[src/rtl/edge_arb_pkg.sv]
// Shared constants, FSM encoding and round-robin helper for the edge event arbiter.
package edge_arb_pkg;

  localparam int N_DEF     = 4;
  localparam int ID_W_DEF  = 2;
  localparam int EVT_CNT_W = 8;

  typedef enum logic {
    IDLE    = 1'b0,
    PRESENT = 1'b1
  } arb_state_e;

  // Pointer value that follows a grant to channel id among n channels.
  function automatic int rr_next(input int id, input int n);
    return (id + 1) % n;
  endfunction

endpackage

[src/rtl/edge_event_arbiter_if.sv]
// Event output channel of the edge event arbiter.
interface edge_event_arbiter_if #(
  parameter int ID_W = 2
) ();

  // valid/ready: once evt_valid is high, evt_id stays stable until a cycle with
  // evt_ready high; the event is transferred on that rising edge.
  logic            evt_valid;
  logic            evt_ready;
  logic [ID_W-1:0] evt_id;

  modport master (
    output evt_valid,
    output evt_id,
    input  evt_ready
  );

  modport slave (
    input  evt_valid,
    input  evt_id,
    output evt_ready
  );

endinterface

[src/rtl/edge_event_arbiter_rr_pick.sv]
// Combinational round-robin picker: first requester at or above rr_ptr, with wrap.
module rr_pick #(
  parameter int N    = 4,
  parameter int ID_W = 2
) (
  input  logic [N-1:0]    req,
  input  logic [ID_W-1:0] rr_ptr,
  output logic [N-1:0]    grant_oh,
  output logic [ID_W-1:0] grant_idx
);

  logic            found;
  logic [ID_W-1:0] cand;

  always_comb begin
    grant_oh  = '0;
    grant_idx = '0;
    found     = 1'b0;
    cand      = '0;
    for (int k = 0; k < N; k++) begin
      cand = ID_W'((int'(rr_ptr) + k) % N);
      if (!found && req[cand]) begin
        found          = 1'b1;
        grant_oh[cand] = 1'b1;
        grant_idx      = cand;
      end
    end
  end

endmodule

[src/rtl/edge_event_arbiter.sv]
// Detects rising edges on N level lines and presents them one at a time,
// round-robin, on a valid/ready event channel with sticky overflow flags.
module edge_event_arbiter
  import edge_arb_pkg::*;
#(
  parameter int N    = N_DEF,
  parameter int ID_W = ID_W_DEF
) (
  input  logic                 clk,
  input  logic                 rst,
  input  logic [N-1:0]         din,
  input  logic                 ovf_clr,
  edge_event_arbiter_if.master evt,
  output logic [N-1:0]         ovf,
  output logic [EVT_CNT_W-1:0] evt_cnt,
  output arb_state_e           state_dbg
);

  arb_state_e           state_q, state_n;
  logic [N-1:0]         din_q;
  logic [N-1:0]         pending_q, pending_n;
  logic [N-1:0]         ovf_q, ovf_n;
  logic [EVT_CNT_W-1:0] cnt_q, cnt_n;
  logic [ID_W-1:0]      rr_ptr_q, rr_ptr_n;
  logic [ID_W-1:0]      id_q, id_n;
  logic                 valid_q;

  logic [N-1:0]         rise;
  logic [N-1:0]         grant_oh;
  logic [N-1:0]         grant_vec;
  logic [ID_W-1:0]      grant_idx;
  logic                 grant_en;
  logic                 accept;

  rr_pick #(.N(N), .ID_W(ID_W)) u_rr_pick (
    .req       (pending_q),
    .rr_ptr    (rr_ptr_q),
    .grant_oh  (grant_oh),
    .grant_idx (grant_idx)
  );

  always_comb begin
    state_n  = state_q;
    grant_en = 1'b0;
    accept   = 1'b0;
    case (state_q)
      IDLE: begin
        if (|pending_q) begin
          grant_en = 1'b1;
          state_n  = PRESENT;
        end
      end
      PRESENT: begin
        if (evt.evt_ready) begin
          accept = 1'b1;
          if (|pending_q) grant_en = 1'b1;
          else            state_n  = IDLE;
        end
      end
      default: state_n = IDLE;
    endcase

    rise      = din & ~din_q;
    grant_vec = grant_en ? grant_oh : '0;
    // A rise on the channel being granted re-arms it; a rise on an
    // already-pending, ungranted channel merges and flags overflow.
    pending_n = (pending_q & ~grant_vec) | rise;
    ovf_n     = (ovf_clr ? '0 : ovf_q) | (rise & pending_q & ~grant_vec);
    id_n      = grant_en ? grant_idx : id_q;
    rr_ptr_n  = grant_en ? ID_W'(rr_next(int'(grant_idx), N)) : rr_ptr_q;
    cnt_n     = accept ? cnt_q + EVT_CNT_W'(1) : cnt_q;
  end

  always_ff @(posedge clk) begin
    if (rst) begin
      state_q   <= IDLE;
      valid_q   <= 1'b0;
      id_q      <= '0;
      ovf_q     <= '0;
      cnt_q     <= '0;
      pending_q <= '0;
      rr_ptr_q  <= '0;
      // Lines already high through reset must not look like fresh edges.
      din_q     <= '1;
    end else begin
      state_q   <= state_n;
      valid_q   <= (state_n == PRESENT);
      id_q      <= id_n;
      ovf_q     <= ovf_n;
      cnt_q     <= cnt_n;
      pending_q <= pending_n;
      rr_ptr_q  <= rr_ptr_n;
      din_q     <= din;
    end
  end

  assign evt.evt_valid = valid_q;
  assign evt.evt_id    = id_q;
  assign ovf           = ovf_q;
  assign evt_cnt       = cnt_q;
  assign state_dbg     = state_q;

endmodule
[src/flat_wrapper.sv]
// flat-port wrapper written by rule: the top's interface ports become plain ports
module edge_event_arbiter_flat import edge_arb_pkg::*;
#(
  parameter int N    = N_DEF,
  parameter int ID_W = ID_W_DEF
)
  (clk, rst, din, ovf_clr, ovf, evt_cnt, state_dbg, evt_evt_valid, evt_evt_id, evt_evt_ready);
  edge_event_arbiter_if #(.ID_W(ID_W)) evt_i ();
  input  logic clk;
  input  logic rst;
  input  logic [N-1:0] din;
  input  logic ovf_clr;
  output logic [N-1:0] ovf;
  output logic [EVT_CNT_W-1:0] evt_cnt;
  output arb_state_e state_dbg;
  output wire logic [$bits(evt_i.evt_valid)-1:0] evt_evt_valid;
  output wire logic [$bits(evt_i.evt_id)-1:0] evt_evt_id;
  input wire logic [$bits(evt_i.evt_ready)-1:0] evt_evt_ready;
  assign evt_evt_valid = evt_i.evt_valid;
  assign evt_evt_id = evt_i.evt_id;
  assign evt_i.evt_ready = evt_evt_ready;
  edge_event_arbiter #(.N(N), .ID_W(ID_W)) u_core (.clk(clk), .rst(rst), .din(din), .ovf_clr(ovf_clr), .evt(evt_i), .ovf(ovf), .evt_cnt(evt_cnt), .state_dbg(state_dbg));
endmodule
[config.mk]
export PLATFORM = asap7
export DESIGN_NAME = edge_event_arbiter_flat
export DESIGN_NICKNAME = d
export VERILOG_FILES = /design/src/rtl/edge_arb_pkg.sv /design/src/rtl/edge_event_arbiter_if.sv /design/src/rtl/edge_event_arbiter_rr_pick.sv /design/src/rtl/edge_event_arbiter.sv /design/src/flat_wrapper.sv
export SDC_FILE = /design/constraint.sdc
export NUM_CORES = 1
export LEC_CHECK = 0
export BUFFER_PORTS_ARGS = -buffer_cell BUFx2_ASAP7_75t_R
export CAP_MARGIN = 20
export CORE_MARGIN = 1.5
export CORE_UTILIZATION = 60
export CORNER = WC
export CTS_CLUSTER_DIAMETER = 50
export DETAILED_ROUTE_END_ITERATION = 16
export PLACE_DENSITY = 0.85
export SKIP_CTS_REPAIR_TIMING = 1
export SLEW_MARGIN = 20
export SYNTH_ARGS = -nofsm -noshare
export SYNTH_HDL_FRONTEND = slang
export SYNTH_SLANG_ARGS = --single-unit
[constraint.sdc]
# times in ps, capacitances in fF
create_clock -name clk -period 790 [get_ports clk]
set_input_delay 118.5 -clock clk [delete_from_list [all_inputs] [get_ports clk]]
set_output_delay 118.5 -clock clk [all_outputs]
set_load 2 [all_outputs]
[Word level (Yosys, flattened, before mapping)]
Cells that the tools add are included.
Widths: inputs -> output; s select.
Operators by class
  add/sub/neg operators: 5
  multiply operators: 0
  div/mod/pow operators: 0
  order comparisons: 8
  equality and inequality tests: 0
  shift-type cells: 0
  mux-type cells: 36
  bitwise logic cells: 12
  reductions and logical operators: 11
Operators by type and width (number)
  $mux 4: 6
  $or 4x4->4: 5
  $and 4x4->4: 4
  $mux 1: 16
  $lt 2x3->1 const B: 4
  $add 8x1->8 const B: 1
  $bmux 1 s2: 4
  $demux 1 s2: 4
  $ge 2x1->1 const B: 4
  $mux 2: 4
  $not 4->4: 2
  $logic_and 1x1->1: 7
  $add 2x1->2 const B: 2
  $add 2x2->2 const B: 2
  $pmux 1 s2: 2
  $reduce_or 4->1: 1
  $logic_not 1->1: 3
  $not 1->1: 1
Word-level totals
  flip-flop bits (word level): 25
  latch bits: 0
  bits in writable memories: 0
  bits in read-only memories: 0
  output and inout port bits: 16
  memories: 0

[Longest topological paths before layout]
Gate-level depths: netlist (run 1).
  word-level depth: 16
  depth in mapped cells: 7
  mapped depth without buffers: 5

[Hierarchy]
Synthesis (run 1) repeated with hierarchy kept, for this count alone.
Unflattened totals
  cells, all modules: 154
  area, all modules: 19.304 sq um
Modules (own cells, without submodules)
  edge_event_arbiter: instances 1, cells an instance 120, area an instance 15.542 sq um, seq. area each 7.290 sq um
  rr_pick: instances 1, cells an instance 34, area an instance 3.762 sq um, seq. area each 0.000 sq um

[Worst setup path before layout (run 1)]
No wires, ideal clock.
  path type: input to register
  start point: input port evt_evt_ready
  end point: register u_core.cnt_q[7], in the netlist u_core.evt_cnt[7]
  data arrival time: 355.2 ps
  required time: 762.4 ps
  path slack: 407.2 ps
  cell stages on the path: 5
  buffers on the path: 0
  path through: INVx2 OR5x1 OR5x1 XNOR2x1 AND2x4
On the way
  word-level cells in the longest chain between the ends: 2
Ends and longest elaborated chain
  start, declared: RTL line flat_wrapper.sv:18  | input wire logic [$bits(evt_i.evt_ready)-1:0] evt_evt_ready;
  $mux 1: RTL line edge_event_arbiter.sv:54  | if (evt.evt_ready) begin
  $mux 1: RTL line edge_event_arbiter.sv:46  | case (state_q)
  end signal, assigned: RTL line edge_event_arbiter.sv:90  | cnt_q <= cnt_n;
  end, declared: RTL line edge_event_arbiter.sv:23  | logic [EVT_CNT_W-1:0] cnt_q, cnt_n;
No other way between the ends.
A chain may end at the register's enable or synchronous reset.

[Final worst setup path (run 1)]
  start point: register u_core.rr_ptr_q[0]
  end point: register u_core.ovf_q[1], in the netlist u_core.ovf[1]
On the way
  word-level cells in the longest chain between the ends: 16
Ends and longest elaborated chain
  start, declared: RTL line edge_event_arbiter.sv:24  | logic [ID_W-1:0] rr_ptr_q, rr_ptr_n;
  start signal, assigned: RTL line edge_event_arbiter.sv:92  | rr_ptr_q <= rr_ptr_n;
  parallel branches: the longest is 11 deep, another holds $lt 2x3->1
  $mux 4 (*): RTL line edge_event_arbiter_rr_pick.sv:22  | if (!found && req[cand]) begin
  $mux 4 (*): RTL line edge_event_arbiter.sv:64  | grant_vec = grant_en ? grant_oh : '0;
  $not 4->4 (*): RTL line edge_event_arbiter.sv:68  | ovf_n = (ovf_clr ? '0 : ovf_q) | (rise & pending_q & ~grant_vec);
  $and 4x4->4 (*): RTL line edge_event_arbiter.sv:68
  $or 4x4->4 (*): RTL line edge_event_arbiter.sv:68
  end signal, assigned: RTL line edge_event_arbiter.sv:89  | ovf_q <= ovf_n;
  end, declared: RTL line edge_event_arbiter.sv:22  | logic [N-1:0] ovf_q, ovf_n;
Mark *: on every way between the ends. The select of a mux whose other input is x is not followed.

==> qor_table.md, run 1 <==
| Group | Parameter | Value |
|:---|:---|:---|
| status | Run status | complete, no violations |
| yosys | Number of register bits inferred by synthesis | 25 |
| die | Starting Density | 0.645 |
| timing | Final-report max-slew violation count | 0 |
| routing | Post-DRT Antenna Nets | 0 |
| grt | Remaining global-route overflow | 0 |
| setup path | Data arrival time of the worst path | 453 ps |
| timing | Max Clk Rate | 2500 MHz |
| cells and area | Share of final-layout standard cells stronger than drive strength 1 | 0.377 |
| setup path | Max FO, Critical Path | 13 |
| power and ir drop | Clk pwr share | 0.258 |
| power and ir drop | Combinational Power Share | 0.185 |
| clock tree | Clock transition at the register clock pins on the worst setup and hold paths after CTS | 63 ps |
| grt | Total global-route track usage | 0.0528 |
| yosys | Number of standard cells after synthesis | 144 |
| die | Die X-Extent | 8.48 um |
| yosys | Dominant cell type by area after synthesis | DFFHQNx1 |
| grt | Pin count of the biggest net entering global routing | 15 |
| placed design | HPWL after detailed placement | 223 um |
| timing | Number of endpoints failing setup at the final stage | 0 |
| routing | Via count | 1217 |
| power and ir drop | Power per cell area | 2970 nW/um^2 |
| setup path | Setup crit end kind | register |
| die | Die height | 8.48 um |
| clock tree | Count of clock tree sinks | 25 |
| timing | Max-slew headroom | 0.497 |
| hold path | HP Class | in -> reg |
| power and ir drop | Power, Total | 61.1 uW |
| routing | Number of detailed-routing iterations run before antenna repair | 2 |
| placed design | IO buf count | 23 |
| routing | Total wire length after detailed routing | 290 um |
| clock tree | Clock latency of the later-clocked register in the worst-skew pair | 74 ps |
| yosys | Yosys Warn Count | 1 |
| cells and area | Number of fill cells | 155 |
| power and ir drop | Worst voltage drop across the vdd grid | 2090 uV |
| yosys | Top cells by area, synth | DFFHQNx1 40%, OA21x2 6.2%, AO21x1 5.3% |
| setup path | Slowest stage cell on the critical path | DFFHQNx1 |
| setup path | Critical path data required time | 843 ps |
| cells and area | Post-route standard cell area excluding fillers | 20.6 sq um |
| cells and area | Count of antenna diodes in the layout | 0 |
| setup path | Kind of start point of the critical path | register |
| timing | Sum Neg Setup Slack | 0 ps |
| cells and area | Final core utilization | 0.735 |
| die | Count of pins on the block boundary | 24 |
| grt | Wire length of the first global-routing pass | 486 um |
| cells and area | Area delta synth->final | 14.0% |
| placed design | Routability congestion estimate | 0.509 |
| routing | Vias per cell | 6.09 |
| cells and area | Total number of nets in the final design | 171 |
| die | Core Footprint | 28.0 sq um |
| yosys | Portion of synthesized cell area occupied by the leading cell type | 0.404 |
| timing | Shortest period the worst path allows | 400 ps |
| clock tree | Clock tree from TritonCTS | done |
| yosys | Average size of a mapped cell | 0.125 sq um |
| yosys | Synth Cell Area | 18.1 sq um |
| routing | Drc violations | 0 |
| flow run | Max-cap violation count | 0 |
| routing | Routed WL per cell | 1.45 um |
| setup path | Largest incremental delay on the critical path | 155 ps |
| power and ir drop | Switching Fraction | 0.270 |
| placed design | Area of placed instances | 20.1 sq um |
| yosys | Number of distinct library cells after synthesis | 29 |
| clock tree | Total clock buffers created by CTS | 3 |
| setup path | Critical Path, Cell by Cell | INVx1 > OA21x2 > OA211x2 > AO21x1 > OAI21x1 |
| yosys | Nets in the synthesized netlist | 152 |
| timing | Slew at the pin closest to its max-slew limit | 161 ps |
| timing | Clock Skews | 6.80 ps |
| power and ir drop | Switching power | 16.5 uW |
| timing | Share of the clock period used by the worst path | 0.507 |
| clock tree | Worst-case clock buffer depth | 2 |
| clock tree | Root Buffer | BUFx2 |
| power and ir drop | Internal power component | 44.3 uW |
| routing | First-iteration detailed-routing DRC count | 39 |
| power and ir drop | Reg power frac | 0.557 |
| grt | Vias in the first global route | 1185 |
| clock tree | Max H-tree Level | 1 |
| die | Number of cell rows | 19 |
| setup path | Type of the worst setup path | reg -> reg |
| timing | Count of endpoints failing hold in the final timing report | 0 |
| power and ir drop | Leakage power figure | 0.272 uW |
| die | Total Die Area | 72.0 sq um |
| yosys | Share of synthesized area occupied by flip-flops and latches | 0.404 |
| timing | Unrepaired setup endpoints after global routing | false |
[power by group through the flow]
stage                     sequential [uW]  clock (uW)  combinational [uW]
after floorplan                      33.7           0                10.9
after global placement               35.2           0                11.2
after detailed placement             35.2           0                11.3
after CTS                            34.0        15.7                11.3
after global routing                 34.2        16.6                11.8
final                                34.0        15.8                11.3
[synth_stat cells]
cell and instances:
AOI221x1 1, OR5x1 2, AOI211x1 3, XNOR2x2 1
NOR2x1 8, AND3x2 2, OR3x1 3, INVx1 22
INVx2 1, BUFx2 7, AO21x1 11, OR4x1 2
OA211x2 3, AND2x4 1, BUFx3 2, AO22x1 1
AND4x1 1, AND2x2 4, AOI22x1 1, INVx3 1
AO32x1 4, XNOR2x1 2, AOI21x1 2, OR2x2 10
OA21x2 11, AND3x1 4, NAND2x1 5, OAI21x1 4
DFFHQNx1 25
[registers in the layout (all words and copies together) (netlist names)]
register              count
u_core.rr_ptr_q           2
u_core.ovf                4
u_core.pending_q          4
u_core.evt_cnt            8
u_core.evt.evt_valid      1
u_core.din_q              4
u_core.evt.evt_id         2
[through the flow]
step	cells	worst slack (ps)	hold WS (ps)
final	200	390	71.0
after floorplan	144	407	86.0
after detailed placement	196	357	91.2
after global routing	200	381	65.4
after CTS	200	394	70.2
after global placement	196	362	90.0
[worst max-delay path: cells and delay by family, from the launching register on]
kind / cells / cell delay (ps)
AO/OA/AOI/OAI: 4 / 166
buffers and inverters: 1 / 57
flip-flops: 1 / 155
[routing by layer]
metal	GRT usage	up-vias	share of wire	routed length, um
M1	-	512	-	-
M2	0.104	649	0.38	109
M3	0.107	44	0.49	142
M4	0.0340	12	0.10	30
M5	0.0119	0	0.024	7
M6	0	0	0	0
M7	0	-	0	0
[layout by cell type, fill, tap and decap left out, types with 3 or more instances in the layout]
cell / instances
BUFx2: 26
DFFHQNx1: 25
INVx1: 22
OA21x2: 11
AO21x1: 11
OR2x2: 10
NOR2x1: 8
NAND2x1: 5
OAI21x1: 4
AND2x2: 4
AND3x1: 4
AO32x1: 4
OR3x1: 3
AOI211x1: 3
OA211x2: 3
[path summary, 6_finish.rpt]
check / from / endpoint / slack (ps) / depth (start not counted)
setup reg to reg: u_core.rr_ptr_q[0] / u_core.ovf[1] / 390 / 5
setup / recovery: u_core.rr_ptr_q[0] / u_core.ovf[1] / 390 / 5
hold / removal: din[0] / u_core.din_q[0] / 71 / 2
hold reg to reg: u_core.evt.evt_id[1] / u_core.evt.evt_id[1] / 89 / 1
[logic make-up (layout without fill, tap and decap cells)]
group           after synthesis  after routing  synth area share
simple gates                 42             42             0.214
compound gates               41             41             0.255
buf+inv                      33             51            0.0985
flops                        25             25             0.404
xor+xnor                      3              3            0.0283
[final cells by class]
cell class                 instances  area [sq um]  area share
inverter                          24          1.09      0.0532
multi-input combinational         86          8.98       0.437
timing repair buffer              23          1.68      0.0815
clock buffer                       4         0.423      0.0206
sequential                        25          7.29       0.354
tap                               38          1.11      0.0539
(Power assumes the default switching activity.)
==> run 2, diff against run 1 <==
--- a/config.mk
+++ b/config.mk
@@ -5,14 +5,15 @@
 export SDC_FILE = /design/constraint.sdc
 export NUM_CORES = 1
 export LEC_CHECK = 0
+export ABC_AREA = 1
 export BUFFER_PORTS_ARGS = -buffer_cell BUFx2_ASAP7_75t_R
 export CAP_MARGIN = 20
 export CORE_MARGIN = 1.5
-export CORE_UTILIZATION = 60
+export CORE_UTILIZATION = 53
 export CORNER = WC
 export CTS_CLUSTER_DIAMETER = 50
 export DETAILED_ROUTE_END_ITERATION = 16
-export PLACE_DENSITY = 0.85
+export PLACE_DENSITY = 0.78
 export SKIP_CTS_REPAIR_TIMING = 1
 export SLEW_MARGIN = 20
 export SYNTH_ARGS = -nofsm -noshare
==> constraint.sdc (replaced) <==
# times in ps, capacitances in fF
create_clock -name clk -period 360 [get_ports clk]
set_input_delay 54 -clock clk [delete_from_list [all_inputs] [get_ports clk]]
set_output_delay 54 -clock clk [all_outputs]
set_load 2 [all_outputs]
==> run 2 against run 1 <==
Against the previous run: the flow now finishes with violations (negative setup slack); sequential share of layout area decreased by 13 points; routed wire length increased by 63%; die area increased by 36%; cell area increased by 61%; core utilization decreased by 1.9 points; via count increased by 58%; register-to-register slack got worse by 480 ps; global-route usage increased by 0.75 points; worst setup slack got worse by 480 ps; sequential power increased by 120%; clock-buffer cell count decreased by 1; sequential cell count unchanged; critical path type unchanged.
==> qor_table.md, run 2 <==
| Group | Parameter | Value | vs previous |
|:---|:---|:---|:---|
| timing | Smallest setup slack after layout | -89.5 ps | -479 ps |
| routing | Total wire length after detailed routing | 472 um | +63% |
| setup path | Critical path data required time | 425 ps | -418 ps |
| clock tree | Max H-tree Level | 1 | unchanged |
| yosys | Synth Cell Area | 25.1 sq um | +39% |
| power and ir drop | Power per cell area | 6840 nW/um^2 | +130% |
| die | Total Die Area | 97.6 sq um | +36% |
| routing | Post-DRT Antenna Nets | 0 | unchanged |
| grt | Wire length of the first global-routing pass | 779 um | +60% |
| yosys | Number of distinct library cells after synthesis | 25 | -14% |
| clock tree | Total clock buffers created by CTS | 3 | unchanged |
| setup path | Type of the worst setup path | reg -> reg |  |
| timing | Max-slew headroom | 0.577 | +0.0799 |
| cells and area | Area delta synth->final | 32.1% |  |
| clock tree | Clock latency of the later-clocked register in the worst-skew pair | 79 ps | +5 ps |
| yosys | Number of register bits inferred by synthesis | 25 | unchanged |
| grt | Vias in the first global route | 1852 | +56% |
| placed design | Routability congestion estimate | 0.519 | +2.0% |
| yosys | Nets in the synthesized netlist | 220 | +45% |
| setup path | Slowest stage cell on the critical path | DFFHQNx1 |  |
| flow run | Max-cap violation count | 0 | unchanged |
| setup path | Data arrival time of the worst path | 515 ps | +61 ps |
| cells and area | Count of antenna diodes in the layout | 0 | unchanged |
| yosys | Average size of a mapped cell | 0.118 sq um | -5.6% |
| setup path | Critical Path, Cell by Cell | BUFx6f > XOR2x2 > OAI21x1 > INVx1 > OAI21x1 > NOR2x1 > NOR3x1 > OAI21x1 > AND3x2 |  |
| setup path | Setup crit end kind | register |  |
| yosys | Share of synthesized registers carrying an async set or reset | 0 | unchanged |
| yosys | Prevailing post-synth register cell | DFFHQNx1 |  |
| routing | Drc violations | 0 | unchanged |
| yosys | Number of standard cells after synthesis | 212 | +47% |
| die | Starting Density | 0.542 | -0.103 |
| routing | Via count | 1920 | +58% |
| timing | Count of endpoints failing hold in the final timing report | 0 | unchanged |
| timing | Slew at the pin closest to its max-slew limit | 135 ps | -25.6 ps |
| timing | Worst hold margin | 16.7 ps | -54.3 ps |
| grt | Remaining global-route overflow | 0 | unchanged |
| clock tree | Root Buffer | BUFx2 |  |
| timing | Share of the clock period used by the worst path | 1.25 | +0.742 |
| status | Violated checks | negative setup slack |  |
| timing | Number of endpoints failing setup at the final stage | 15 | +15 |
| routing | M2 Routed Length | 177 um | +62% |
| routing | Routed M4 length | 40 um | +33% |
| power and ir drop | Leakage power figure | 0.452 uW | +66% |
| cells and area | Flip-flop count of the largest register, all copies and words added | 8 | unchanged |
| timing | Unrepaired setup endpoints after global routing | true |  |
| power and ir drop | Worst voltage drop across the vdd grid | 2250 uV | +7.8% |
| hold path | HP Class | in -> reg |  |
| timing | Clock Skews | 8.73 ps | +1.94 ps |
| clock tree | Count of clock tree sinks | 25 | unchanged |
| setup path | Critical Path Most Common Cell | OAI21x1 |  |
| clock tree | Worst-case clock buffer depth | 2 | unchanged |
| timing | Final-report max-slew violation count | 0 | unchanged |
| placed design | Setup slack after placement | -79.1 ps | -436 ps |
| routing | Number of detailed-routing iterations run before antenna repair | 2 | unchanged |
| status | Run status | complete, but fails checks |  |
| grt | Pin count of the biggest net entering global routing | 18 | +3 |
| die | Number of cell rows | 25 | +6 |
| timing | Shortest period the worst path allows | 450 ps | +49.1 ps |
| clock tree | Clock transition at the register clock pins on the worst setup and hold paths after CTS | 73 ps | +10 ps |
| die | Die height | 9.88 um | +16% |
| placed design | IO buf count | 23 | unchanged |
| timing | Sum Neg Setup Slack | -1068 ps | -1068 ps |
| cells and area | Fin cells | 343 | +72% |
| setup path | Kind of start point of the critical path | register |  |
| die | Count of pins on the block boundary | 24 | unchanged |
| die | Die X-Extent | 9.88 um | +16% |
| routing | First-iteration detailed-routing DRC count | 18 | -54% |
| setup path | Max FO, Critical Path | 9 | -4 |
| yosys | Top post-synthesis cells by count | 32 x INVx1, 32 x NOR2x1, 25 x DFFHQNx1, 23 x OAI21x1, 21 x NAND2x1 |  |
| cells and area | Commonest cells after routing, fill and taps aside | 72 x BUFx2, 32 x INVx1, 30 x NOR2x1, 25 x DFFHQNx1, 23 x OAI21x1 |  |
| die | Core Footprint | 46.3 sq um | +65% |
| placed design | Number of placed instances, taps included | 329 | +68% |
| routing | Vias per cell | 5.60 | -8.0% |
| cells and area | Most common library cell in the layout ignoring fill and taps | BUFx2 |  |
| timing | Max Clk Rate | 2220 MHz | -11% |
| routing | DR WL M3 | 243 um | +71% |
| yosys | Share of synthesized area occupied by flip-flops and latches | 0.291 | -0.113 |
| cells and area | Total number of nets in the final design | 302 | +77% |
| cells and area | Final core utilization | 0.716 | -0.0194 |
| yosys | Portion of synthesized cell area occupied by the leading cell type | 0.291 | -0.113 |
| yosys | Dominant cell type by area after synthesis | DFFHQNx1 |  |
| placed design | HPWL after detailed placement | 396 um | +78% |
| cells and area | Share of final-layout standard cells stronger than drive strength 1 | 0.413 | +0.0364 |
| yosys | Yosys Warn Count | 1 | unchanged |
| grt | Total global-route track usage | 0.0603 | +0.00748 |
| setup path | Largest incremental delay on the critical path | 96 ps | -58 ps |
| yosys | Top cells by area, synth | DFFHQNx1 29%, NOR2x1 11%, OAI21x1 11% |  |
| routing | Routed WL per cell | 1.38 um | -5.1% |
| clock tree | Clock tree from TritonCTS | done |  |
run 2: cell types whose count changed after synthesis, moves of 10 or more:
cell / before / now
OAI21x1: 4 / 23
AOI21x1: 2 / 15
NAND2x1: 5 / 21
NOR2x1: 8 / 32
NOR3x1: 0 / 10
INVx1: 22 / 32
run 2: path summary, 6_finish.rpt:
| check | startpoint | endpoint | slack (ps) | depth (start not counted) |
|---|---|---|---|---|
| max | u_core.rr_ptr_q[0] | u_core.evt.evt_id[0] | -90 | 9 |
| min | ovf_clr | u_core.ovf[1] | 17 | 4 |
| max reg2reg | u_core.rr_ptr_q[0] | u_core.evt.evt_id[0] | -90 | 9 |
| min reg2reg | u_core.din_q[3] | u_core.pending_q[3] | 91 | 2 |
run 2: cells by family (layout without fill, tap and decap cells):
logic type | after synthesis | after routing | synth area share
simple gates | 90 | 90 | 0.365
flops | 25 | 25 | 0.291
xor+xnor | 2 | 2 | 0.0128
compound gates | 50 | 50 | 0.222
buf+inv | 45 | 126 | 0.110
run 2: per-stage QoR:
step / total power [uW] / area, sq um
3_3_place_gp: 194 / 31.8
2_1_floorplan: 163 / 25.3
6_report: 227 / 33.1
5_1_grt: 234 / 33.1
4_1_cts: 223 / 32.1
3_5_place_dp: 195 / 31.8
run 2: area by class of cell:
class,instances,area [sq um]
multi-input cells,142,15.3
fillers,234,13.2
flip-flops and latches,25,7.29
repair buffers,86,7.10
inverters,36,1.69
well taps,50,1.46
clock buffers,3,0.219
clock inverters,1,0.117
run 2: where the power goes:
group,switching (uW),internal (uW)
combinational,67.3,54.8
clock,22.0,8.62
sequential,3.32,70.1
run 2: critical path: cells and delay by family (launching register included):
family / cells / cell delay (ps)
flops: 1 / 96
buf+inv: 2 / 65
compound gates: 3 / 95
xor+xnor: 1 / 70
simple gates: 3 / 107
run 2: per-layer routing:
metal | vias to the layer above | part of all wire | GRT usage
M2 | 1017 | 0.38 | 0.120
M5 | 0 | 0.023 | 0.0128
M3 | 66 | 0.51 | 0.132
M6 | 0 | 0 | 0
M4 | 12 | 0.085 | 0.0242
M7 | - | 0 | 0
M1 | 825 | - | -
==> run 3, diff against run 2 <==
--- a/config.mk
+++ b/config.mk
@@ -15,6 +15,7 @@
 export DETAILED_ROUTE_END_ITERATION = 16
 export PLACE_DENSITY = 0.78
 export SKIP_CTS_REPAIR_TIMING = 1
+export SKIP_LAST_GASP = 1
 export SLEW_MARGIN = 20
 export SYNTH_ARGS = -nofsm -noshare
 export SYNTH_HDL_FRONTEND = slang
==> run 3 against run 2 <==
Against the previous run: the flow still finishes with violations (negative setup slack); highest routed layer unchanged; sequential power about the same; critical path depth unchanged; clock-buffer cell count unchanged.
==> qor_table.md, run 3 (same netlist as run 2, synthesis figures left out) <==
| Group | Parameter | Value | vs previous |
|:---|:---|:---|:---|
| status | Run status | complete, but fails checks |  |
| status | Violated checks | negative setup slack |  |
| setup path | Critical Path Most Common Cell | OAI21x1 |  |
| timing | Count of endpoints failing hold in the final timing report | 0 | unchanged |
| clock tree | Count of clock tree sinks | 25 | unchanged |
| setup path | Critical Path, Cell by Cell | BUFx6f > XOR2x2 > OAI21x1 > INVx1 > OAI21x1 > NOR2x1 > NOR3x1 > OAI21x1 > AND3x2 |  |
| placed design | IO buf count | 23 | unchanged |
| hold path | Hold path startpoint | ovf_clr |  |
| cells and area | Total number of nets in the final design | 302 | unchanged |
| routing | Routed WL per cell | 1.38 um | +0.21% |
| placed design | Routability congestion estimate | 0.519 | unchanged |
| cells and area | Commonest cells after routing, fill and taps aside | 74 x BUFx2, 32 x INVx1, 30 x NOR2x1, 25 x DFFHQNx1, 23 x OAI21x1 |  |
| die | Core Footprint | 46.3 sq um | unchanged |
| clock tree | Total clock buffers created by CTS | 3 | unchanged |
| timing | Max-slew headroom | 0.577 | about the same |
| power and ir drop | Power per cell area | 6840 nW/um^2 | about the same |
| clock tree | Max H-tree Level | 1 | unchanged |
| routing | Total wire length after detailed routing | 473 um | +0.21% |
| power and ir drop | Worst voltage drop across the vdd grid | 2250 uV | about the same |
| timing | Max Clk Rate | 2220 MHz | about the same |
| timing | Clock Skews | 8.84 ps | +0.111 ps |
| hold path | Worst hold path stage count | 4 | unchanged |
| cells and area | Share of final-layout standard cells stronger than drive strength 1 | 0.413 | unchanged |
| grt | Remaining global-route overflow | 0 | unchanged |
| routing | First-iteration detailed-routing DRC count | 18 | unchanged |
| routing | Vias per cell | 5.60 | unchanged |
| cells and area | Most common library cell in the layout ignoring fill and taps | BUFx2 |  |
| timing | Share of the clock period used by the worst path | 1.25 | about the same |
| timing | Final-report max-slew violation count | 0 | unchanged |
| setup path | Kind of start point of the critical path | register |  |
| timing | Shortest period the worst path allows | 450 ps | +0.127 ps |
| setup path | R2r worst-path depth | 9 | unchanged |
| timing | Slew at the pin closest to its max-slew limit | 135 ps | +0.00806 ps |
| timing | Unrepaired setup endpoints after global routing | true |  |
| routing | Drc violations | 0 | unchanged |
| timing | Number of endpoints failing setup at the final stage | 15 | unchanged |
| die | Die X-Extent | 9.88 um | unchanged |
| setup path | Critical path data required time | 425 ps | about the same |
| clock tree | Clock latency of the later-clocked register in the worst-skew pair | 79 ps | about the same |
| grt | Vias in the first global route | 1852 | unchanged |
| setup path | Max FO, Critical Path | 9 | unchanged |
| cells and area | Area delta synth->final | 31.8% |  |
| hold path | HP Class | in -> reg |  |
| clock tree | Worst-case clock buffer depth | 2 | unchanged |
| grt | Total global-route track usage | 0.0603 | unchanged |
| cells and area | Final core utilization | 0.714 | -0.00189 |
| grt | Pin count of the biggest net entering global routing | 18 | unchanged |
| die | Die height | 9.88 um | unchanged |
| setup path | Largest incremental delay on the critical path | 96 ps | about the same |
| setup path | Data arrival time of the worst path | 515 ps | about the same |
| setup path | Reg-to-reg critical path startpoint | u_core.rr_ptr_q[0] |  |
| setup path | Kind of cell with the highest combined delay on the critical path | simple AND/OR/NAND/NOR gates |  |
| power and ir drop | Leakage power figure | 0.449 uW | -0.79% |
| grt | Wire length of the first global-routing pass | 779 um | unchanged |
| cells and area | Flip-flop count of the largest register, all copies and words added | 8 | unchanged |
| clock tree | Clock transition at the register clock pins on the worst setup and hold paths after CTS | 76 ps | +3 ps |
| routing | Post-DRT Antenna Nets | 0 | unchanged |
| routing | Via count | 1920 | unchanged |
| timing | Smallest setup slack after layout | -89.7 ps | -0.127 ps |
| hold path | Worst min-delay path endpoint | u_core.ovf[0] |  |
| cells and area | Fin cells | 343 | unchanged |
| cells and area | Number of fill cells | 236 | +0.85% |
| setup path | Type of the worst setup path | reg -> reg |  |
| flow run | Max-cap violation count | 0 | unchanged |
| setup path | Number of buffers and inverters on the critical path | 2 | unchanged |
| die | Count of pins on the block boundary | 24 | unchanged |
| die | Number of cell rows | 25 | unchanged |
| placed design | Number of placed instances, taps included | 329 | unchanged |
| setup path | Worst r2r dst | u_core.evt.evt_id[0] |  |
| cells and area | Count of antenna diodes in the layout | 0 | unchanged |
| cells and area | Combined flip-flop and latch cell area | 7.29 sq um | unchanged |
| setup path | Slowest stage cell on the critical path | DFFHQNx1 |  |
| routing | Number of detailed-routing iterations run before antenna repair | 2 | unchanged |
| placed design | Setup slack after placement | -79.1 ps | unchanged |
| clock tree | Root Buffer | BUFx2 |  |
| cells and area | Multi-input gate area in the final layout | 15.3 sq um | unchanged |
| placed design | HPWL after detailed placement | 396 um | unchanged |
| clock tree | Clock tree from TritonCTS | done |  |
| setup path | Setup crit end kind | register |  |
| setup path | Setup slack of the worst register-to-register path | -90 ps | about the same |
| die | Total Die Area | 97.6 sq um | unchanged |
| die | Starting Density | 0.542 | unchanged |
[run 3: cell count changes in the layout (fill, tap and decap cells not counted)]
cell / previous run / this run
BUFx3: 7 / 6
BUFx6f: 10 / 9
BUFx2: 72 / 74
[run 3: worst max path at each step]
| stage | startpoint | slack, ps | to | cells past startpoint |
|---|---|---|---|---|
| detailed placement | u_core.rr_ptr_q[0] | -79 | u_core.evt.evt_id[0] | 9 |
| finish | u_core.rr_ptr_q[0] | -90 | u_core.evt.evt_id[0] | 9 |
| global route | u_core.pending_q[2] | -104 | u_core.ovf[1] | 9 |
| floorplan | u_core.rr_ptr_q[0] | -68 | u_core.evt.evt_id[0] | 11 |
| global placement | u_core.rr_ptr_q[0] | -74 | u_core.evt.evt_id[0] | 11 |
| CTS | u_core.pending_q[2] | -91 | u_core.pending_q[1] | 9 |
[run 3: power by group]
group	internal (uW)	switching [uW]	total, uW	leakage, uW
clock network	8.62	22.0	30.7	0.00495
registers	70.1	3.32	73.5	0.0679
logic	54.2	67.1	122	0.376
total	133	92.5	226	0.449
[run 3: worst min-delay path, cell delays in order]
cell     delay, ps
BUFx2           19
INVx1           18
NAND2x1         22
AOI21x1         16
[run 3: through the flow]
step / power (uW) / setup TNS (ps) / instance area (sq um) / hold WS [ps]
2_1_floorplan: 163 / -741 / 25.3 / 70.5
3_3_place_gp: 194 / -810 / 31.8 / 93.8
3_5_place_dp: 195 / -889 / 31.8 / 95.2
4_1_cts: 223 / -1073 / 32.1 / -1.70
5_1_grt: 233 / -1241 / 33.1 / 12.4
6_report: 226 / -1071 / 33.1 / 16.5
[run 3: area by class of cell]
cell class,count,area share
flip-flops and latches,25,0.221
repair buffers,86,0.212
inverters,36,0.0512
clock inverters,1,0.00353
well taps,50,0.0441
multi-input cells,142,0.462
clock buffers,3,0.00662
[run 3: layer usage]
| metal | global-route usage | wire, um | vias up | part of all wire |
|---|---|---|---|---|
| M1 | - | - | 825 | - |
| M5 | 0.0128 | 10 | 0 | 0.021 |
| M2 | 0.120 | 177 | 1017 | 0.37 |
| M3 | 0.132 | 244 | 66 | 0.52 |
| M4 | 0.0242 | 40 | 12 | 0.085 |
| M7 | 0 | 0 | - | 0 |
| M6 | 0 | 0 | 0 | 0 |
